## config.mk

```make
export PLATFORM = ihp-sg13g2
export DESIGN_NAME = pe_stream_tx
export DESIGN_NICKNAME = d
export VERILOG_FILES = /design/src/rtl/pe_stream_tx_pkg.sv /design/src/rtl/pe_tx_stage.sv /design/src/rtl/pe_stream_tx.sv
export SDC_FILE = /design/constraint.sdc
export NUM_CORES = 1
export LEC_CHECK = 0
export BUFFER_PORTS_ARGS = -buffer_cell sg13g2_buf_1
export CORE_ASPECT_RATIO = 1.75
export CORE_UTILIZATION = 45
export CTS_CLUSTER_SIZE = 6
export DETAILED_ROUTE_END_ITERATION = 10
export PLACE_DENSITY_LB_ADDON = 0.15
export SLEW_MARGIN = 15
export SYNTH_ARGS = -nofsm -noshare
export SYNTH_HDL_FRONTEND = slang
export SYNTH_SLANG_ARGS = --single-unit
```

## constraint.sdc

```tcl
create_clock -name clk -period 3.8 [get_ports clk]
set_input_delay 0.76 -clock clk [delete_from_list [all_inputs] [get_ports clk]]
set_output_delay 0.76 -clock clk [all_outputs]
set_load 0.03 [all_outputs]
```

## src/rtl/pe_stream_tx_pkg.sv

```systemverilog
// Shared constants for the PE-array packed stream transmit endpoint:
// mapping-config field offsets, config word width and FSM state encoding.
package pe_stream_tx_pkg;

  // Index of the set_info bit; the config word is CONFIG_BIT+1 bits wide.
  localparam int unsigned CONFIG_BIT = 39;

  localparam int unsigned CONFIG_Q_BIT = 2;
  localparam int unsigned CONFIG_P_BIT = 5;
  localparam int unsigned CONFIG_U_BIT = 4;
  localparam int unsigned CONFIG_S_BIT = 4;
  localparam int unsigned CONFIG_F_BIT = 12;
  localparam int unsigned CONFIG_W_BIT = 12;

  localparam int unsigned CfgQOff = 0;
  localparam int unsigned CfgPOff = 2;
  localparam int unsigned CfgUOff = 7;
  localparam int unsigned CfgSOff = 11;
  localparam int unsigned CfgFOff = 15;
  localparam int unsigned CfgWOff = 27;

  localparam logic [1:0] StIdle   = 2'd0;
  localparam logic [1:0] StCfg    = 2'd1;
  localparam logic [1:0] StStream = 2'd2;
  localparam logic [1:0] StDone   = 2'd3;

endpackage

```

## src/rtl/pe_tx_stage.sv

```systemverilog
// Single-entry output register driving the packed {enable, data} bus of a PE:
// holds while stalled, reloads on accept+load, clears enable on accept alone.
module pe_tx_stage #(
  parameter int unsigned DataW = 8
) (
  input  logic             clk,
  input  logic             rst,
  input  logic             load_i,
  input  logic [DataW-1:0] data_i,
  input  logic             ready_i,
  output logic [DataW:0]   tx_o,
  output logic             en_o,
  output logic             accept_o
);
  import pe_stream_tx_pkg::*;

  logic             en_q, en_d;
  logic [DataW-1:0] data_q, data_d;

  assign accept_o = en_q & ready_i;
  assign en_o     = en_q;
  assign tx_o     = {en_q, data_q};

  // The caller only loads when the slot is empty or being accepted this edge.
  always_comb begin
    en_d   = en_q;
    data_d = data_q;
    if (load_i) begin
      en_d   = 1'b1;
      data_d = data_i;
    end else if (accept_o) begin
      en_d = 1'b0;
    end
  end

  always_ff @(posedge clk) begin
    if (rst) begin
      en_q   <= 1'b0;
      data_q <= '0;
    end else begin
      en_q   <= en_d;
      data_q <= data_d;
    end
  end

  a_hold_stable: assert property (@(posedge clk) disable iff (rst)
    (en_q && !ready_i) |=> (en_q && $stable(data_q)));

endmodule

```

## src/rtl/pe_stream_tx.sv

```systemverilog
// Transmit endpoint for one PE input stream: latches a mapping config on start,
// issues one set_info beat, then forwards beat_count source words to the PE.
module pe_stream_tx #(
  parameter int unsigned DATA_SIZE    = 8,
  parameter int unsigned DATA_NUM     = 1,
  parameter int unsigned CNT_W        = 16,
  parameter int unsigned CONFIG_BIT   = pe_stream_tx_pkg::CONFIG_BIT,
  parameter int unsigned CONFIG_Q_BIT = pe_stream_tx_pkg::CONFIG_Q_BIT,
  parameter int unsigned CONFIG_P_BIT = pe_stream_tx_pkg::CONFIG_P_BIT,
  parameter int unsigned CONFIG_U_BIT = pe_stream_tx_pkg::CONFIG_U_BIT,
  parameter int unsigned CONFIG_S_BIT = pe_stream_tx_pkg::CONFIG_S_BIT,
  parameter int unsigned CONFIG_F_BIT = pe_stream_tx_pkg::CONFIG_F_BIT,
  parameter int unsigned CONFIG_W_BIT = pe_stream_tx_pkg::CONFIG_W_BIT
) (
  input  logic                           clk,
  input  logic                           rst,
  input  logic                           start,
  input  logic [CNT_W-1:0]               beat_count,
  input  logic [CONFIG_Q_BIT-1:0]        cfg_q,
  input  logic [CONFIG_P_BIT-1:0]        cfg_p,
  input  logic [CONFIG_U_BIT-1:0]        cfg_U,
  input  logic [CONFIG_S_BIT-1:0]        cfg_S,
  input  logic [CONFIG_F_BIT-1:0]        cfg_F,
  input  logic [CONFIG_W_BIT-1:0]        cfg_W,
  input  logic [DATA_NUM*DATA_SIZE-1:0]  src_data,
  input  logic                           src_valid,
  output logic                           src_ready,
  output logic [DATA_NUM*DATA_SIZE:0]    tx_out,
  input  logic                           tx_ready,
  output logic [CONFIG_BIT:0]            config_out,
  output logic                           busy,
  output logic                           done
);
  import pe_stream_tx_pkg::*;

  localparam int unsigned DataW = DATA_NUM * DATA_SIZE;

  logic [1:0]        state_q, state_d;
  logic [CNT_W-1:0]  count_q, count_d;
  logic [CNT_W-1:0]  loaded_q, loaded_d;
  logic [CNT_W-1:0]  sent_q, sent_d;
  logic [CONFIG_BIT:0] config_q, config_d;
  logic [CONFIG_BIT:0] cfg_word;

  logic tx_en;
  logic accept;
  logic src_fire;

  assign src_ready = (state_q == StStream) && (loaded_q < count_q) && (!tx_en || tx_ready);
  assign src_fire  = src_valid & src_ready;
  assign busy      = (state_q != StIdle);
  assign done      = (state_q == StDone);
  assign config_out = config_q;

  always_comb begin
    cfg_word = '0;
    cfg_word[CONFIG_BIT]                  = 1'b1;
    cfg_word[CfgQOff +: CONFIG_Q_BIT]     = cfg_q;
    cfg_word[CfgPOff +: CONFIG_P_BIT]     = cfg_p;
    cfg_word[CfgUOff +: CONFIG_U_BIT]     = cfg_U;
    cfg_word[CfgSOff +: CONFIG_S_BIT]     = cfg_S;
    cfg_word[CfgFOff +: CONFIG_F_BIT]     = cfg_F;
    cfg_word[CfgWOff +: CONFIG_W_BIT]     = cfg_W;
  end

  always_comb begin
    state_d  = state_q;
    count_d  = count_q;
    loaded_d = loaded_q;
    sent_d   = sent_q;
    config_d = config_q;
    case (state_q)
      StIdle: begin
        if (start) begin
          count_d  = beat_count;
          loaded_d = '0;
          sent_d   = '0;
          config_d = cfg_word;
          state_d  = StCfg;
        end
      end
      StCfg: begin
        config_d[CONFIG_BIT] = 1'b0;
        state_d = (count_q == '0) ? StDone : StStream;
      end
      StStream: begin
        if (src_fire) begin
          loaded_d = loaded_q + CNT_W'(1);
        end
        if (accept) begin
          sent_d = sent_q + CNT_W'(1);
          if (sent_d == count_q) begin
            state_d = StDone;
          end
        end
      end
      StDone: begin
        state_d = StIdle;
      end
      default: begin
        state_d = StIdle;
      end
    endcase
  end

  always_ff @(posedge clk) begin
    if (rst) begin
      state_q  <= StIdle;
      count_q  <= '0;
      loaded_q <= '0;
      sent_q   <= '0;
      config_q <= '0;
    end else begin
      state_q  <= state_d;
      count_q  <= count_d;
      loaded_q <= loaded_d;
      sent_q   <= sent_d;
      config_q <= config_d;
    end
  end

  pe_tx_stage #(
    .DataW (DataW)
  ) u_stage (
    .clk      (clk),
    .rst      (rst),
    .load_i   (src_fire),
    .data_i   (src_data),
    .ready_i  (tx_ready),
    .tx_o     (tx_out),
    .en_o     (tx_en),
    .accept_o (accept)
  );

  a_loaded_capped: assert property (@(posedge clk) disable iff (rst) loaded_q <= count_q);
  a_sent_capped:   assert property (@(posedge clk) disable iff (rst) sent_q <= loaded_q);
  a_done_pulse:    assert property (@(posedge clk) disable iff (rst) done |=> !done);

endmodule

```

## ihp-sg13g2_excerpts/config.mk

```make
# From ihp-sg13g2/config.mk (excerpt)
# The design's config.mk overrides what is set with ?=.
export DONT_USE_CELLS += \
sg13g2_lgcp_1 \
sg13g2_sighold \
sg13g2_slgcp_1 \
sg13g2_dfrbp_2
export IO_PLACER_V ?= Metal2
export IO_PLACER_H ?= Metal3
export CORE_MARGIN ?= 17.5
export PLACE_DENSITY ?= 0.65
export MIN_ROUTING_LAYER    ?= Metal2
export MAX_ROUTING_LAYER    ?= Metal5
```

## ihp-sg13g2_excerpts/tech.lef

```lef
# From ihp-sg13g2/lef/sg13g2_tech.lef (excerpt)
LAYER Metal1
  TYPE ROUTING ;
  DIRECTION HORIZONTAL ;
  PITCH 0.42 ;
  WIDTH 0.16 ;
END Metal1
LAYER Metal2
  TYPE ROUTING ;
  DIRECTION VERTICAL ;
  PITCH 0.48 ;
  WIDTH 0.20 ;
END Metal2
LAYER Metal3
  TYPE ROUTING ;
  DIRECTION HORIZONTAL ;
  PITCH 0.42 ;
  WIDTH 0.20 ;
END Metal3
LAYER Metal4
  TYPE ROUTING ;
  DIRECTION VERTICAL ;
  PITCH 0.48 ;
  WIDTH 0.20 ;
END Metal4
LAYER Metal5
  TYPE ROUTING ;
  DIRECTION HORIZONTAL ;
  PITCH 0.42 ;
  WIDTH 0.20 ;
END Metal5
# From ihp-sg13g2/lef/sg13g2_stdcell.lef (excerpt)
SITE CoreSite
  CLASS CORE ;
  SIZE 0.48 BY 3.78 ;
END CoreSite
```

## ihp-sg13g2_excerpts/setRC.tcl

```tcl
# From ihp-sg13g2/setRC.tcl (excerpt)
# kohm/um and pF/um, for estimates until the routed wires are extracted.
set_layer_rc -layer Metal2 -resistance 2.53519E-03 -capacitance 1.69121E-04
set_layer_rc -layer Metal3 -resistance 1.54329E-03 -capacitance 1.82832E-04
set_layer_rc -layer Metal4 -resistance 6.31424E-04 -capacitance 1.66454E-04
set_layer_rc -layer Metal5 -resistance 6.84051E-04 -capacitance 8.57431E-05
set_wire_rc -signal -resistance 2.07259E-03 -capacitance 1.73072E-04
set_wire_rc -clock -resistance 2.48603E-03 -capacitance 1.44812E-04
```

## ihp-sg13g2_excerpts/cells.lib

```liberty
/* An excerpt, not the whole library; the values are those that the flow read. It holds, for a
   selection of cell families, the type with the most instances after synthesis (run 1). It also
   covers part of the worst setup path after synthesis (run 1). Some of that path's arcs have their
   delay table, with only the index points near the path's slews and loads. Of an arc's conditions,
   only those that set its delay on the path are kept. The other tables are samples, cut to their
   first index points. Other cells, attributes and tables are omitted. */
/* ihp-sg13g2/lib/sg13g2_stdcell_typ_1p20V_25C.lib */
library (sg13g2_stdcell_typ_1p20V_25C) {
  delay_model : table_lookup;
  capacitive_load_unit (1,pf);
  leakage_power_unit : "1pW";
  time_unit : "1ns";
  voltage_unit : "1V";
  nom_temperature : 25;
  nom_voltage : 1.2;
  operating_conditions (sg13g2_stdcell_typ_1p20V_25C) {
    process : 1;
    temperature : 25;
    voltage : 1.2;
  }
  power_lut_template (POWER_7x7ds1) {
    variable_1 : input_transition_time;
    variable_2 : total_output_net_capacitance;
  }
  lu_table_template (TIMING_DELAY_7x7ds1) {
    variable_1 : input_net_transition;
    variable_2 : total_output_net_capacitance;
  }
  power_lut_template (passive_POWER_7x1ds1) {
    variable_1 : input_transition_time;
  }
  cell (sg13g2_a21oi_1) {
    area : 9.072;
    cell_leakage_power : 114.477;
    pin (Y) {
      direction : "output";
      function : "!((A1*A2)+B1)";
      timing () {
        related_pin : "B1";
        timing_sense : negative_unate;
        timing_type : combinational;
        when : "(A1 * !A2)";
        cell_rise (TIMING_DELAY_7x7ds1) {
          index_1 ("0.0186, 0.0966, 0.174");
          index_2 ("0.001, 0.0234, 0.039");
          values ( \
            "0.0442518, 0.177882, 0.26846", \
            "0.0714742, 0.213119, 0.303945", \
            "0.0880628, 0.246723, 0.338496" \
          );
        }
      }
    }
    pin (A1) {
      direction : "input";
      capacitance : 0.00301392;
    }
    pin (A2) {
      direction : "input";
      capacitance : 0.00304949;
    }
    pin (B1) {
      direction : "input";
      capacitance : 0.00287829;
    }
  }
  cell (sg13g2_a21oi_2) {
    area : 14.5152;
    pin (Y) {
      direction : "output";
      function : "!((A1*A2)+B1)";
      timing () {
        related_pin : "B1";
        timing_sense : negative_unate;
        timing_type : combinational;
        when : "(A1 * !A2)";
        cell_rise (TIMING_DELAY_7x7ds1) {
          index_1 ("0.0186, 0.0966, 0.174");
          index_2 ("0.001, 0.0468");
          values ( \
            "0.0401992, 0.177198", \
            "0.0660543, 0.212434", \
            "0.0811689, 0.246335" \
          );
        }
      }
    }
    pin (A1) {
      direction : "input";
      capacitance : 0.00581304;
    }
    pin (A2) {
      direction : "input";
      capacitance : 0.00608028;
    }
    pin (B1) {
      direction : "input";
      capacitance : 0.00564011;
    }
  }
  cell (sg13g2_buf_4) {
    area : 14.5152;
    pin (X) {
      direction : "output";
      function : "A";
      timing () {
        related_pin : "A";
        timing_sense : positive_unate;
        timing_type : combinational;
        cell_rise (TIMING_DELAY_7x7ds1) {
          index_1 ("0.0186, 0.0966, 0.174");
          index_2 ("0.001, 0.0936");
          values ( \
            "0.0708627, 0.146472", \
            "0.112562, 0.189354", \
            "0.142069, 0.221334" \
          );
        }
      }
    }
    pin (A) {
      direction : "input";
      capacitance : 0.00370215;
    }
  }
  cell (sg13g2_dfrbpq_1) {
    area : 48.9888;
    cell_leakage_power : 510.516;
    pin (Q) {
      direction : "output";
      function : "IQ";
    }
    pin (CLK) {
      direction : "input";
      capacitance : 0.00276968;
      internal_power () {
        rise_power (passive_POWER_7x1ds1) {
          index_1 ("0.0186, 0.0966");
          values ( \
            "0.0110468, 0.0106605" \
          );
        }
      }
    }
    pin (D) {
      direction : "input";
      capacitance : 0.00141962;
    }
    pin (RESET_B) {
      direction : "input";
      capacitance : 0.00508666;
    }
    ff (IQ,IQN) {
      clear : "RESET_B'";
      clocked_on : "CLK";
      next_state : "D";
    }
  }
  cell (sg13g2_nand2_1) {
    area : 7.2576;
    cell_leakage_power : 81.2456;
    pin (Y) {
      direction : "output";
      function : "!(A*B)";
      timing () {
        related_pin : "A";
        timing_sense : negative_unate;
        timing_type : combinational;
        cell_fall (TIMING_DELAY_7x7ds1) {
          index_1 ("0.0186, 0.0966");
          index_2 ("0.001, 0.0234");
          values ( \
            "0.0301493, 0.124142", \
            "0.0529312, 0.165599" \
          );
        }
      }
      internal_power () {
        related_pin : "B";
        rise_power (POWER_7x7ds1) {
          index_1 ("0.0186, 0.0966, 0.174");
          index_2 ("0.001, 0.0234");
          values ( \
            "0.00191815, 0.00206323", \
            "0.00176814, 0.00192937", \
            "0.00188254, 0.00186873" \
          );
        }
      }
    }
    pin (A) {
      direction : "input";
      capacitance : 0.00288593;
    }
    pin (B) {
      direction : "input";
      capacitance : 0.00297812;
    }
  }
  cell (sg13g2_nand2b_1) {
    area : 9.072;
    pin (Y) {
      direction : "output";
      function : "!(!A_N*B)";
      timing () {
        related_pin : "A_N";
        timing_sense : positive_unate;
        timing_type : combinational;
        cell_rise (TIMING_DELAY_7x7ds1) {
          index_1 ("0.0186, 0.0966");
          index_2 ("0.001, 0.0234, 0.039");
          values ( \
            "0.0520899, 0.117563, 0.161084", \
            "0.0854411, 0.151485, 0.195193" \
          );
        }
      }
    }
    pin (A_N) {
      direction : "input";
      capacitance : 0.00224218;
    }
    pin (B) {
      direction : "input";
      capacitance : 0.00302537;
    }
  }
  cell (sg13g2_nand3_1) {
    area : 9.072;
    pin (Y) {
      direction : "output";
      function : "!(A*B*C)";
      timing () {
        related_pin : "B";
        timing_sense : negative_unate;
        timing_type : combinational;
        cell_fall (TIMING_DELAY_7x7ds1) {
          index_1 ("0.0186, 0.0966");
          index_2 ("0.001, 0.0234, 0.039");
          values ( \
            "0.0533148, 0.188643, 0.281644", \
            "0.0793009, 0.223065, 0.316535" \
          );
        }
      }
    }
    pin (A) {
      direction : "input";
      capacitance : 0.00287977;
    }
    pin (B) {
      direction : "input";
      capacitance : 0.00300949;
    }
    pin (C) {
      direction : "input";
      capacitance : 0.00297917;
    }
  }
}
```

# The excerpt's cells in the synthesized netlist (run 1)
synth_cell_usage:
  columns: ["cell_type", "n", "total_area_um2"]
  rows:
  - ["nand2_1", 131, 950.7]
  - ["dfrbpq_1", 99, 4849.9]
  - ["a21oi_1", 89, 807.4]
  - ["nand3_1", 21, 190.5]
  - ["nand2b_1", 18, 163.3]
  - ["buf_4", 4, 58.1]
  - ["a21oi_2", 1, 14.5]
  - ["types not in the excerpt (30)", 289, 3013.4]
  - ["total", 652, 10047.8]

# Cell delays on the worst setup path before layout (run 1)
# Ideal clock, no wire load.
synth_path_start:
  path_type: "input port to output port"
  input_arrival_ns: 0.7600
synth_arcs:
  columns: ["cell_type", "arc", "edge_in_out", "in_slew_ns", "fanout", "load_cap_pF", "arc_delay_ns"]
  rows:
  - ["nand2b_1", "A_N -> Y", "rise -> rise", 0.0000, 2, 0.0061, 0.0590]
  - ["nand3_1", "B -> Y", "rise -> fall", 0.0420, 1, 0.0028, 0.0722]
  - ["a21oi_1", "B1 -> Y", "fall -> rise", 0.0536, 2, 0.0060, 0.0874]
  - ["nand2_1", "A -> Y", "rise -> fall", 0.0816, 1, 0.0055, 0.0705]
  - ["a21oi_2", "B1 -> Y", "fall -> rise", 0.0542, 7, 0.0235, 0.1215]
  - ["buf_4", "A -> X", "rise -> rise", 0.1254, 10, 0.0553, 0.1692]
synth_capture:
  arrival_time_ns: 1.3397
  required_time_ns: 3.0400
  setup_slack_ns: 1.7003

==> results of run 1 <==
## flip-flops by register name, indices dropped and copies added (netlist names)
register	cells
loaded_q	16
u_stage.data_q	8
u_stage.en_o	1
count_q	16
sent_q	16
config_out	40
state_q	2
## final cells by class
class / count / area (sq um)
fill: 1228 / 9488
tie: 99 / 718.5
multi-input combinational: 478 / 4491
clock buffer: 17 / 749.3
sequential: 99 / 4850
clock inverter: 13 / 70.76
timing repair buffer: 163 / 1183
inverter: 19 / 103.4
## how the worst min path moves through the flow
| stage | end | cells after the start | slack (ns) | startpoint |
|---|---|---|---|---|
| final | config_out[39]$_SDFFE_PP0P_ | 2 | 0.29 | config_out[39]$_SDFFE_PP0P_ |
| after global routing | config_out[39]$_SDFFE_PP0P_ | 2 | 0.31 | config_out[39]$_SDFFE_PP0P_ |
| after CTS | config_out[39]$_SDFFE_PP0P_ | 2 | 0.30 | config_out[39]$_SDFFE_PP0P_ |
| after detailed placement | config_out[39]$_SDFFE_PP0P_ | 2 | 0.29 | config_out[39]$_SDFFE_PP0P_ |
| after global placement | config_out[39]$_SDFFE_PP0P_ | 2 | 0.28 | config_out[39]$_SDFFE_PP0P_ |
| after floorplan | count_q[8]$_SDFFE_PP0P_ | 2 | 0.30 | count_q[8]$_SDFFE_PP0P_ |
## per-stage QoR
step,std cells,setup slack (ns),instance area (sq um)
2_1_floorplan,750,1.700,10760
3_3_place_gp,858,1.544,11350
3_5_place_dp,858,1.533,11350
4_1_cts,888,1.505,12170
5_1_grt,888,1.401,12170
6_report,888,1.521,12170
## cells by family (layout without fill, tap and decap cells)
| logic type | after synthesis | in the layout | synth area share |
|---|---|---|---|
| AND/OR/NAND/NOR | 301 | 301 | 0.2580 |
| AO/OA/AOI/OAI | 146 | 146 | 0.1379 |
| flip-flops | 99 | 99 | 0.4827 |
| buffers and inverters | 74 | 212 | 0.06970 |
| multiplexers | 17 | 17 | 0.03070 |
| XOR/XNOR | 14 | 14 | 0.02022 |
| other | 1 | 99 | 0.0007223 |
## critical path, stage by stage
cell and delay, ns:
sg13g2_buf_1 0.07, sg13g2_nand2b_1 0.09, sg13g2_nand3_1 0.10, sg13g2_a21oi_1 0.11
sg13g2_nand2_1 0.08, sg13g2_a21oi_2 0.13, sg13g2_buf_1 0.18
## per-layer routing
layer | up-vias | GRT usage | wire length (um)
Metal1 | 2650 | - | -
Metal2 | 2265 | 0.2131 | 10600
Metal3 | 151 | 0.1275 | 9018
Metal4 | 0 | 0.002735 | 991
Metal5 | - | 0 | 0
## power by group
part	internal [uW]	switching, uW	total (uW)
logic	93.4	181	275
clock network	640	321	961
registers	1480	33.0	1520
## synth_stat cells (8+ instances only)
library cell / instances
sg13g2_nand2_1: 131
sg13g2_nor3_1: 11
sg13g2_and2_1: 18
sg13g2_o21ai_1: 38
sg13g2_nor4_1: 9
sg13g2_nor2b_1: 22
sg13g2_mux2_1: 17
sg13g2_xnor2_1: 11
sg13g2_inv_1: 19
sg13g2_buf_2: 9
sg13g2_a21oi_1: 89
sg13g2_nand4_1: 8
sg13g2_nand2b_1: 18
sg13g2_a22oi_1: 9
sg13g2_nor2_1: 33
sg13g2_dfrbpq_1: 99
sg13g2_nand3_1: 21
sg13g2_buf_1: 34
==> qor.tcl, run 1 <==
set qor(synthFlopType) {sg13g2_dfrbpq_1}
set qor(clockRootBuffer) {sg13g2_buf_8}
set qor(post-layout-total-power_uw) 2752
set qor(drt_first_iter_violations) 278
set qor(post_synthesis_instance_area_sq_um) 10050
set qor(fin_max_slew_vios) 0
set qor(final_core_utilization) 0.5618
set qor(cts_made_buffers) 17
set qor(max_frequency_mhz) 438.8
set qor(htreeDepth) 4
set qor(timing.critical_path.from_type) {input pin}
set qor(first_global_vias) 5125
set qor(synthToLayoutAreaGrowth_pct) 21.07
set qor(timing.rr.end) {u_stage.data_q[5]$_SDFFE_PP0P_}
set qor(ys_seq_area_frac) 0.4827
set qor(post_synth_inst_count) 652
set qor(cp_data_arrival_time_ns) 1.52
set qor(power-per-cell-area_nw_per_um2) 226.2
set qor(chipWidth_um) 148.0
set qor(vias) 5066
set qor(synth-seq-cells) 99
set qor(overflow) 0
set qor(final_period_minus_worst_setup_slack_ns) 2.279
set qor(route.detailed.wl_per_inst_um) 23.21
set qor(floorplan.rows) 51
set qor(number_of_tapcells) 0
set qor(setup.worst_path.end) {src_ready}
set qor(ir_worst_vdd_mv) 3.944
set qor(p_leak_uw) 0.6444
set qor(clkSlewWorstSetupHoldPaths_ns) 0.03
set qor(drv_cap) 0
set qor(post-route-drc-count) 0
set qor(layout.cells.most_common) {sg13g2_buf_1}
set qor(critical_path.max_fanout) 4
set qor(max-clock-path-buffers) 2
set qor(cp-startpoint) {tx_ready}
set qor(timing_hold_violations_final) 0
set qor(count_of_clock_tree_sinks) 99
set qor(worst_slew_margin_rel) 0.8603
set qor(max_fanout_violation_count) 1
set qor(timing.setup.critical_path_class) {in2out}
set qor(route.final.wire_length_um) 20610
set qor(via_per_inst) 5.705
set qor(clock_tree_from_tritoncts) {built}
set qor(finalHoldWorstSlack_ns) 0.2925
set qor(outcome) {finished, violations left}
set qor(grt_antenna_before_repair) 0
set qor(detail_route.first_pass.iterations) 5
set qor(cp_capture_type) {output port}
set qor(synth_top_cell_area_share) 0.4827
set qor(synth_area_leaders) {sg13g2_dfrbpq_1 (48%), sg13g2_nand2_1 (9.5%), sg13g2_a21oi_1 (8.0%), sg13g2_o21ai_1 (3.4%), sg13g2_mux2_1 (3.1%)}
set qor(antennaDiodeCount) 0
set qor(hold_path_class) {reg2reg}
set qor(timing.critical_path.required_ns) 3.04
set qor(violations_in_the_final_reports) {fanout limit}
set qor(synthesis.yosys.warnings) 1
set qor(dieHeight_um) 232.7
set qor(final_min_period_over_clock_period) 0.5997
set qor(worst-r2r-setup-slack_ns) 1.99
set qor(grt_start_max_net_pins) 17
set qor(totalNegativeSetupSlack_ns) 0
set qor(floorplan.die_area_sq_um) 34430
set qor(setup_violations) 0
set qor(clock_latency_ns) 0.30
set qor(regToRegStartpoint) {count_q[14]$_SDFFE_PP0P_}
set qor(fp.coreArea_sq_um) 21650
set qor(synth.distinct_cells) 37
set qor(detailed_place_hpwl_um) 16680
set qor(cts.repair_timing.setup_buffer_count) 0
set qor(overall_routing_resource_usage) 0.08363
set qor(proportion_of_layout_cells_with_a_drive_suffix_above_1) 0.02703
set qor(grt_setup_unrepaired) {false}
set qor(most-common-layout-cells) {sg13g2_buf_1 (163), sg13g2_nand2_1 (131), sg13g2_dfrbpq_1 (99), sg13g2_tiehi (99), sg13g2_a21oi_1 (89)}
set qor(drtAntennaViolNets) 0
set qor(num_io_pins) 120
set qor(rr_worst_depth) 8
set qor(postCtsResizedCells) 0
set qor(post_cts_hold_buffer_count) 0
set qor(synth_area_per_inst_sq_um) 15.41
set qor(finClkSkew_ns) 0.008042
set qor(worstMarginPinSlew_ns) 0.3502
set qor(grt_first_pass_wirelength_um) 33230
set qor(netlist.top_cell.by_area) {sg13g2_dfrbpq_1}
set qor(starting_density_of_the_core) 0.4641
set qor(final_net_count) 945
set qor(place.port_buffers) 119
set qor(gp_congestion) 0.5765
Power figures use the tool's default switching activity.
==> run 2: changes to the inputs <==
Clock period 3.8 ns to 2 ns, I/O delays scaled along.
==> run 2 against run 1 <==
The run still ends with fanout limit unresolved. Power rose by 90%. Combinational power increased by 94%. Sequential share of layout area down 0.13 points. Critical endpoint unchanged. Worst hold slack lost 0.027 ns. Largest cell class unchanged. Via count fell by 0.95%. Sequential power rose by 89%. Register-to-register slack worse by 1.7 ns. Critical path type is now reg2out. Highest routed layer unchanged. Final area grew 0.33%. Critical path depth is 1 lower.
==> qor.tcl, run 2 (synthesis gave the netlist of run 1 again) <==
set qor(outcome) {finished, violations left} ;# unchanged
set qor(violations_in_the_final_reports) {fanout limit} ;# unchanged
set qor(clkSlewWorstSetupHoldPaths_ns) 0.03 ;# about the same
set qor(metal3WireLength_um) 9074 ;# was 9018 um
set qor(place.port_buffers) 119 ;# unchanged
set qor(fp.coreArea_sq_um) 21650 ;# unchanged
set qor(drv_cap) 0 ;# unchanged
set qor(timing.rr.end) {u_stage.data_q[0]$_SDFFE_PP0P_} ;# was u_stage.data_q[5]$_SDFFE_PP0P_
set qor(final_period_minus_worst_setup_slack_ns) 1.874
set qor(area.sequential_sq_um) 4850 ;# unchanged
set qor(wl_metal2_um) 11280 ;# was 10,600 um
set qor(overflow) 0 ;# unchanged
set qor(postCtsResizedCells) 0 ;# unchanged
set qor(hp-start) {cfg_W[2]} ;# was config_out[39]$_SDFFE_PP0P_
set qor(finClkSkew_ns) 0.008059 ;# was 0.008042 ns
set qor(floorplan.die_area_sq_um) 34430 ;# unchanged
set qor(overall_routing_resource_usage) 0.08580 ;# was 0.08363
set qor(timing.critical_path.required_ns) 1.60 ;# was 3.04 ns
set qor(clockRootBuffer) {sg13g2_buf_8} ;# unchanged
set qor(cp_data_arrival_time_ns) 1.47 ;# was 1.52 ns
set qor(max-clock-path-buffers) 2 ;# unchanged
set qor(cts_made_buffers) 17 ;# unchanged
set qor(place_area_sq_um) 11380 ;# was 11,350 sq um
set qor(vias) 5018 ;# was 5,066
set qor(grt_setup_unrepaired) {false} ;# unchanged
set qor(gp_congestion) 0.5706 ;# was 0.5765
set qor(timing.critical_path.from_type) {flop} ;# was input pin
set qor(max_fanout_violation_count) 1 ;# unchanged
set qor(floorplan.rows) 51 ;# unchanged
set qor(fin_max_slew_vios) 0 ;# unchanged
set qor(timing_hold_violations_final) 0 ;# unchanged
set qor(num_io_pins) 120 ;# unchanged
set qor(hold_path_class) {in2reg} ;# was reg2reg
set qor(worst-r2r-setup-slack_ns) 0.28 ;# was 1.99 ns
set qor(clock_tree_from_tritoncts) {built} ;# unchanged
set qor(drtAntennaViolNets) 0 ;# unchanged
set qor(route.detailed.wl_per_inst_um) 23.65 ;# was 23.21 um
set qor(whs_endpoint) {config_out[29]$_SDFFE_PP0P_} ;# was config_out[39]$_SDFFE_PP0P_
set qor(clock_power_share) 0.348 ;# was 0.349
set qor(post-route-drc-count) 0 ;# unchanged
set qor(final_min_period_over_clock_period) 0.9370
set qor(grt_start_max_net_pins) 17 ;# unchanged
set qor(number_of_tapcells) 0 ;# unchanged
set qor(combPwrFrac) 0.102 ;# was 0.100
set qor(power.switching_uw) 1018 ;# was 535.0 uW
set qor(critical_path.max_fanout) 5 ;# was 4
set qor(proportion_of_layout_cells_with_a_drive_suffix_above_1) 0.02912 ;# was 0.02703
set qor(fraction_of_power_spent_switching_nets) 0.1945 ;# was 0.1944
set qor(multiInputGateArea_sq_um) 4491 ;# unchanged
set qor(via_per_inst) 5.619 ;# was 5.705
set qor(p_int_uw) 4215 ;# was 2217 uW
set qor(power-per-cell-area_nw_per_um2) 428.8 ;# was 226.2 nW/um^2
set qor(dieHeight_um) 232.7 ;# unchanged
set qor(antennaDiodeCount) 0 ;# unchanged
set qor(route.final.wire_length_um) 21120 ;# was 20,610 um
set qor(min_path_cells) 3 ;# was 2
set qor(max_reg_flops) 40 ;# unchanged
set qor(top_layer) {Metal4} ;# unchanged
set qor(sequentialPowerShare) 0.550 ;# was 0.551
set qor(grt_antenna_before_repair) 0 ;# unchanged
set qor(rr_worst_depth) 8 ;# unchanged
set qor(worstMarginPinSlew_ns) 0.3171 ;# was 0.3502 ns
set qor(htreeDepth) 4 ;# unchanged
set qor(synthToLayoutAreaGrowth_pct) 21.47 ;# was 21.07%
set qor(timing.setup.critical_path_class) {reg2out} ;# was in2out
set qor(post_cts_hold_buffer_count) 0 ;# unchanged
set qor(ir_worst_vdd_mv) 7.467 ;# was 3.944 mV
set qor(cts.repair_timing.setup_buffer_count) 0 ;# unchanged
set qor(chipWidth_um) 148.0 ;# unchanged
set qor(worst_slew_margin_rel) 0.8735 ;# was 0.8603
set qor(detail_route.first_pass.iterations) 5 ;# unchanged
set qor(fillers) 1222 ;# was 1,228
set qor(max_frequency_mhz) 533.6
set qor(layout.cells.most_common) {sg13g2_buf_1} ;# unchanged
set qor(clock_latency_ns) 0.30 ;# about the same
set qor(regToRegStartpoint) {count_q[14]$_SDFFE_PP0P_} ;# unchanged
set qor(first_global_vias) 5095 ;# was 5,125
set qor(starting_density_of_the_core) 0.4641 ;# unchanged
set qor(most-common-layout-cells) {sg13g2_buf_1 (166), sg13g2_nand2_1 (131), sg13g2_dfrbpq_1 (99), sg13g2_tiehi (99), sg13g2_a21oi_1 (89)} ;# was sg13g2_buf_1 (163), sg13g2_nand2_1 (131), sg13g2_dfrbpq_1 (99), sg13g2_tiehi (99), sg13g2_a21oi_1 (89)
set qor(cp_capture_type) {output port} ;# unchanged
set qor(grt_first_pass_wirelength_um) 33650 ;# was 33,230 um
set qor(detailed_place_hpwl_um) 17220 ;# was 16,680 um
set qor(p_leak_uw) 0.6423 ;# was 0.6444 uW
set qor(metal4_wirelength_um) 771 ;# was 991 um
set qor(drt_first_iter_violations) 243 ;# was 278
set qor(totalNegativeSetupSlack_ns) 0 ;# unchanged
set qor(area_of_all_placed_cells_without_fillers_sq_um) 12210 ;# was 12,170 sq um
set qor(final_net_count) 950 ;# was 945
set qor(count_of_clock_tree_sinks) 99 ;# unchanged
set qor(setup_violations) 0 ;# unchanged
## run 2: worst max path at each step
| stage | from | to | slack [ns] | cells past startpoint |
|---|---|---|---|---|
| final | count_q[14]$_SDFFE_PP0P_ | src_ready | 0.13 | 6 |
| after CTS | count_q[14]$_SDFFE_PP0P_ | src_ready | 0.10 | 6 |
| after floorplan | count_q[14]$_SDFFE_PP0P_ | src_ready | 0.54 | 6 |
| after global routing | count_q[14]$_SDFFE_PP0P_ | src_ready | 0.003 | 6 |
| after detailed placement | count_q[14]$_SDFFE_PP0P_ | u_stage.data_q[0]$_SDFFE_PP0P_ | 0.29 | 8 |
| after global placement | count_q[14]$_SDFFE_PP0P_ | u_stage.data_q[0]$_SDFFE_PP0P_ | 0.37 | 8 |
## run 2: per-stage QoR
| step | power (uW) | instances | setup slack [ns] | util | hold slack, ns |
|---|---|---|---|---|---|
| 2_1_floorplan | 3258 | 750 | 0.5356 | - | 0.2981 |
| 3_3_place_gp | 3419 | 863 | 0.3713 | 0.5257 | 0.2767 |
| 3_5_place_dp | 3436 | 863 | 0.2906 | 0.5257 | 0.2891 |
| 4_1_cts | 5277 | 893 | 0.1014 | 0.5636 | 0.2491 |
| 5_1_grt | 5427 | 893 | 0.003398 | 0.5637 | 0.2355 |
| 6_report | 5233 | 893 | 0.1260 | 0.5637 | 0.2659 |
## run 2: cell type report
type	count	area share
sequential	99	0.3974
multi-input combinational	478	0.3679
tie	99	0.05887
inverter	19	0.008473
clock buffer	17	0.06139
timing repair buffer	168	0.1002
clock inverter	13	0.005798
## run 2: power by group through the flow
stage,registers [uW],clock network (uW),logic [uW]
final,2880,1820,533
after floorplan,2940,0,317
after global placement,2900,0,517
after detailed placement,2910,0,529
after CTS,2880,1860,532
after global routing,2890,1940,598
## run 2: per-layer routing
metal / GRT usage / up-vias
Metal5: 0 / -
Metal3: 0.1275 / 130
Metal1: - / 2659
Metal4: 0.002084 / 0
Metal2: 0.2235 / 2229
## run 2: worst max-delay path, stage by stage, from the launching register on
cell             delay (ns)
sg13g2_dfrbpq_1        0.23
sg13g2_xnor2_1         0.12
sg13g2_nand4_1         0.15
sg13g2_or4_1           0.23
sg13g2_a221oi_1        0.15
sg13g2_a21oi_2         0.15
sg13g2_buf_2           0.15
==> run 3: changes to the inputs <==
Settings changed: CTS_BUF_LIST from default to sg13g2_buf_4 sg13g2_buf_8.
==> run 3 against run 2 <==
Via count down 0.60%. Largest cell class unchanged. First-iteration DRC count shrank 7.8%. Die area is the same. Sequential power is essentially flat. Sequential cell count stayed put. The flow still finishes with violations (fanout limit). Final area fell by 2.9%. Clock-buffer cell count unchanged. Worst hold slack gained 0.032 ns.
==> qor.tcl, run 3 (synthesis gave the netlist of run 1 again) <==
set qor(clockRootBuffer) {sg13g2_buf_8} ;# unchanged
set qor(critical_path.max_fanout) 5 ;# unchanged
set qor(clock_tree_from_tritoncts) {built} ;# unchanged
set qor(worstMarginPinSlew_ns) 0.3148 ;# was 0.3171 ns
set qor(whs_endpoint) {config_out[0]$_SDFFE_PP0P_} ;# was config_out[29]$_SDFFE_PP0P_
set qor(fin_max_slew_vios) 0 ;# unchanged
set qor(count_of_clock_tree_sinks) 99 ;# unchanged
set qor(metal3WireLength_um) 9046 ;# was 9074 um
set qor(max_fanout_violation_count) 1 ;# unchanged
set qor(max-clock-path-buffers) 2 ;# unchanged
set qor(hp-start) {config_out[0]$_SDFFE_PP0P_} ;# was cfg_W[2]
set qor(cpMaxStageDelayCell) {sg13g2_dfrbpq_1} ;# unchanged
set qor(worst-r2r-setup-slack_ns) 0.28 ;# about the same
set qor(dieHeight_um) 232.7 ;# unchanged
set qor(synthToLayoutAreaGrowth_pct) 17.98 ;# was 21.47%
set qor(antennaDiodeCount) 0 ;# unchanged
set qor(max_reg_flops) 40 ;# unchanged
set qor(drtAntennaViolNets) 0 ;# unchanged
set qor(cp_capture_type) {output port} ;# unchanged
set qor(grt_antenna_before_repair) 0 ;# unchanged
set qor(vias) 4988 ;# was 5,018
set qor(ir_worst_vdd_mv) 7.079 ;# was 7.467 mV
set qor(violations_in_the_final_reports) {fanout limit} ;# unchanged
set qor(num_io_pins) 120 ;# unchanged
set qor(post-route-worst-setup-slack_ns) 0.1724 ;# was 0.1260 ns
set qor(place.port_buffers) 119 ;# unchanged
set qor(fp.coreArea_sq_um) 21650 ;# unchanged
set qor(totalNegativeSetupSlack_ns) 0 ;# unchanged
set qor(proportion_of_layout_cells_with_a_drive_suffix_above_1) 0.02800 ;# was 0.02912
set qor(timing.setup.critical_path_class) {reg2out} ;# unchanged
set qor(cp-startpoint) {count_q[14]$_SDFFE_PP0P_} ;# unchanged
set qor(final_period_minus_worst_setup_slack_ns) 1.828 ;# was 1.874 ns
set qor(route.detailed.wl_per_inst_um) 23.51 ;# was 23.65 um
set qor(rr_worst_depth) 8 ;# unchanged
set qor(htreeDepth) 4 ;# unchanged
set qor(setup_violations) 0 ;# unchanged
set qor(cts_made_buffers) 17 ;# unchanged
set qor(number_of_tapcells) 0 ;# unchanged
set qor(finalHoldWorstSlack_ns) 0.2975 ;# was 0.2659 ns
set qor(route.final.wire_length_um) 20990 ;# was 21,120 um
set qor(floorplan.rows) 51 ;# unchanged
set qor(wl_metal2_um) 11040 ;# was 11,280 um
set qor(metal4_wirelength_um) 902 ;# was 771 um
set qor(first_global_vias) 5109 ;# was 5,095
set qor(multiInputGateArea_sq_um) 4491 ;# unchanged
set qor(hold_path_class) {reg2reg} ;# was in2reg
set qor(timing.critical_path.required_ns) 1.60 ;# about the same
set qor(grtUsagemetal4) 0.002605 ;# was 0.002084
set qor(final_min_period_over_clock_period) 0.9138 ;# was 0.9370
set qor(clock_latency_ns) 0.23 ;# was 0.30 ns
set qor(regToRegStartpoint) {count_q[14]$_SDFFE_PP0P_} ;# unchanged
set qor(gp_congestion) 0.5706 ;# unchanged
set qor(cp_cell_sequence) {xnor2_1 -> nand4_1 -> or4_1 -> a221oi_1 -> a21oi_2 -> buf_1} ;# was xnor2_1 -> nand4_1 -> or4_1 -> a221oi_1 -> a21oi_2 -> buf_2
set qor(starting_density_of_the_core) 0.4641 ;# unchanged
set qor(detailed_place_hpwl_um) 17220 ;# unchanged
set qor(finClkSkew_ns) 0.005881 ;# was 0.008059 ns
set qor(timing_hold_violations_final) 0 ;# unchanged
set qor(cp_slowest_stage_delay_ns) 0.23 ;# about the same
set qor(grt_start_max_net_pins) 17 ;# unchanged
set qor(timing.rr.end) {u_stage.data_q[0]$_SDFFE_PP0P_} ;# unchanged
set qor(grt_first_pass_wirelength_um) 33590 ;# was 33,650 um
set qor(min_path_cells) 2 ;# was 3
set qor(p_leak_uw) 0.6545 ;# was 0.6423 uW
set qor(via_per_inst) 5.586 ;# was 5.619
set qor(max_frequency_mhz) 547.2 ;# was 533.6 MHz
set qor(timing.critical_path.from_type) {flop} ;# unchanged
set qor(chipWidth_um) 148.0 ;# unchanged
set qor(use_metal2) 0.2221 ;# was 0.2235
set qor(cts.repair_timing.setup_buffer_count) 0 ;# unchanged
set qor(area.sequential_sq_um) 4850 ;# unchanged
set qor(post_cts_hold_buffer_count) 0 ;# unchanged
set qor(power-per-cell-area_nw_per_um2) 384.2 ;# was 428.8 nW/um^2
set qor(pre_cts_slack_ns) 0.2906 ;# unchanged
set qor(layout.cells.most_common) {sg13g2_buf_1} ;# unchanged
set qor(fillers) 1245 ;# was 1,222
set qor(floorplan.die_area_sq_um) 34430 ;# unchanged
set qor(outcome) {finished, violations left} ;# unchanged
set qor(drt_first_iter_violations) 224 ;# was 243
set qor(overall_routing_resource_usage) 0.08557 ;# was 0.08580
set qor(grt.metal3_usage) 0.1274 ;# was 0.1275
set qor(post-route-drc-count) 0 ;# unchanged
set qor(post-layout-total-power_uw) 4554 ;# was 5233 uW
set qor(grt_setup_unrepaired) {false} ;# unchanged
set qor(detail_route.first_pass.iterations) 5 ;# unchanged
set qor(final_net_count) 950 ;# unchanged
set qor(most-common-layout-cells) {sg13g2_buf_1 (167), sg13g2_nand2_1 (131), sg13g2_dfrbpq_1 (99), sg13g2_tiehi (99), sg13g2_a21oi_1 (89)} ;# was sg13g2_buf_1 (166), sg13g2_nand2_1 (131), sg13g2_dfrbpq_1 (99), sg13g2_tiehi (99), sg13g2_a21oi_1 (89)
set qor(clkSlewWorstSetupHoldPaths_ns) 0.03 ;# about the same
set qor(worst_slew_margin_rel) 0.8744 ;# was 0.8735
set qor(drv_cap) 0 ;# unchanged
set qor(cp_data_arrival_time_ns) 1.43 ;# was 1.47 ns
set qor(most_heavily_used_metal_layer_in_global_routing) {Metal2} ;# unchanged
set qor(overflow) 0 ;# unchanged
set qor(postCtsResizedCells) 0 ;# unchanged
[run 3: changes by cell type in the layout (fill, tap and decap cells not counted)]
| cell | delta |
|---|---|
| sg13g2_buf_2 | -1 |
| sg13g2_buf_1 | +1 |
| sg13g2_buf_8 | +16 |
| sg13g2_buf_16 | -16 |
[run 3: worst max path at each step]
| stage | depth (start not counted) | to |
|---|---|---|
| 2_1_floorplan | 6 | src_ready |
| 3_3_place_gp | 8 | u_stage.data_q[0]$_SDFFE_PP0P_ |
| 3_5_place_dp | 8 | u_stage.data_q[0]$_SDFFE_PP0P_ |
| 4_1_cts | 6 | src_ready |
| 5_1_grt | 6 | src_ready |
| 6_report | 6 | src_ready |
[run 3: final cells by class]
class	instances	share of cell area
Tie cell	99	0.06061
Timing Repair Buffer	168	0.1030
Clock inverter	13	0.005969
Clock buffer	17	0.03382
Sequential cell	99	0.4091
Inverter	19	0.008724
Multi-Input combinational cell	478	0.3788
[run 3: critical path: cells and delay by family, from the launching register on]
family          cells  cell delay, ns
simple gates        2            0.38
buf+inv             1            0.17
flops               1            0.23
compound gates      2            0.29
xor+xnor            1            0.12
[run 3: stage by stage]
step	area, sq um	cells	util
floorplan	10760	750	-
detailed placement	11380	863	0.5257
global route	11860	893	0.5475
global placement	11380	863	0.5257
CTS	11860	893	0.5475
finish	11860	893	0.5475
[run 3: power breakdown]
group          internal [uW]  switching, uW
clock network            639            506
registers               2820           62.5
logic                    180            350
total                   3630            919
[run 3: routing by layer]
metal,vias up,part of all wire
Metal5,-,0
Metal4,0,0.043
Metal1,2654,-
Metal2,2200,0.53
Metal3,134,0.43
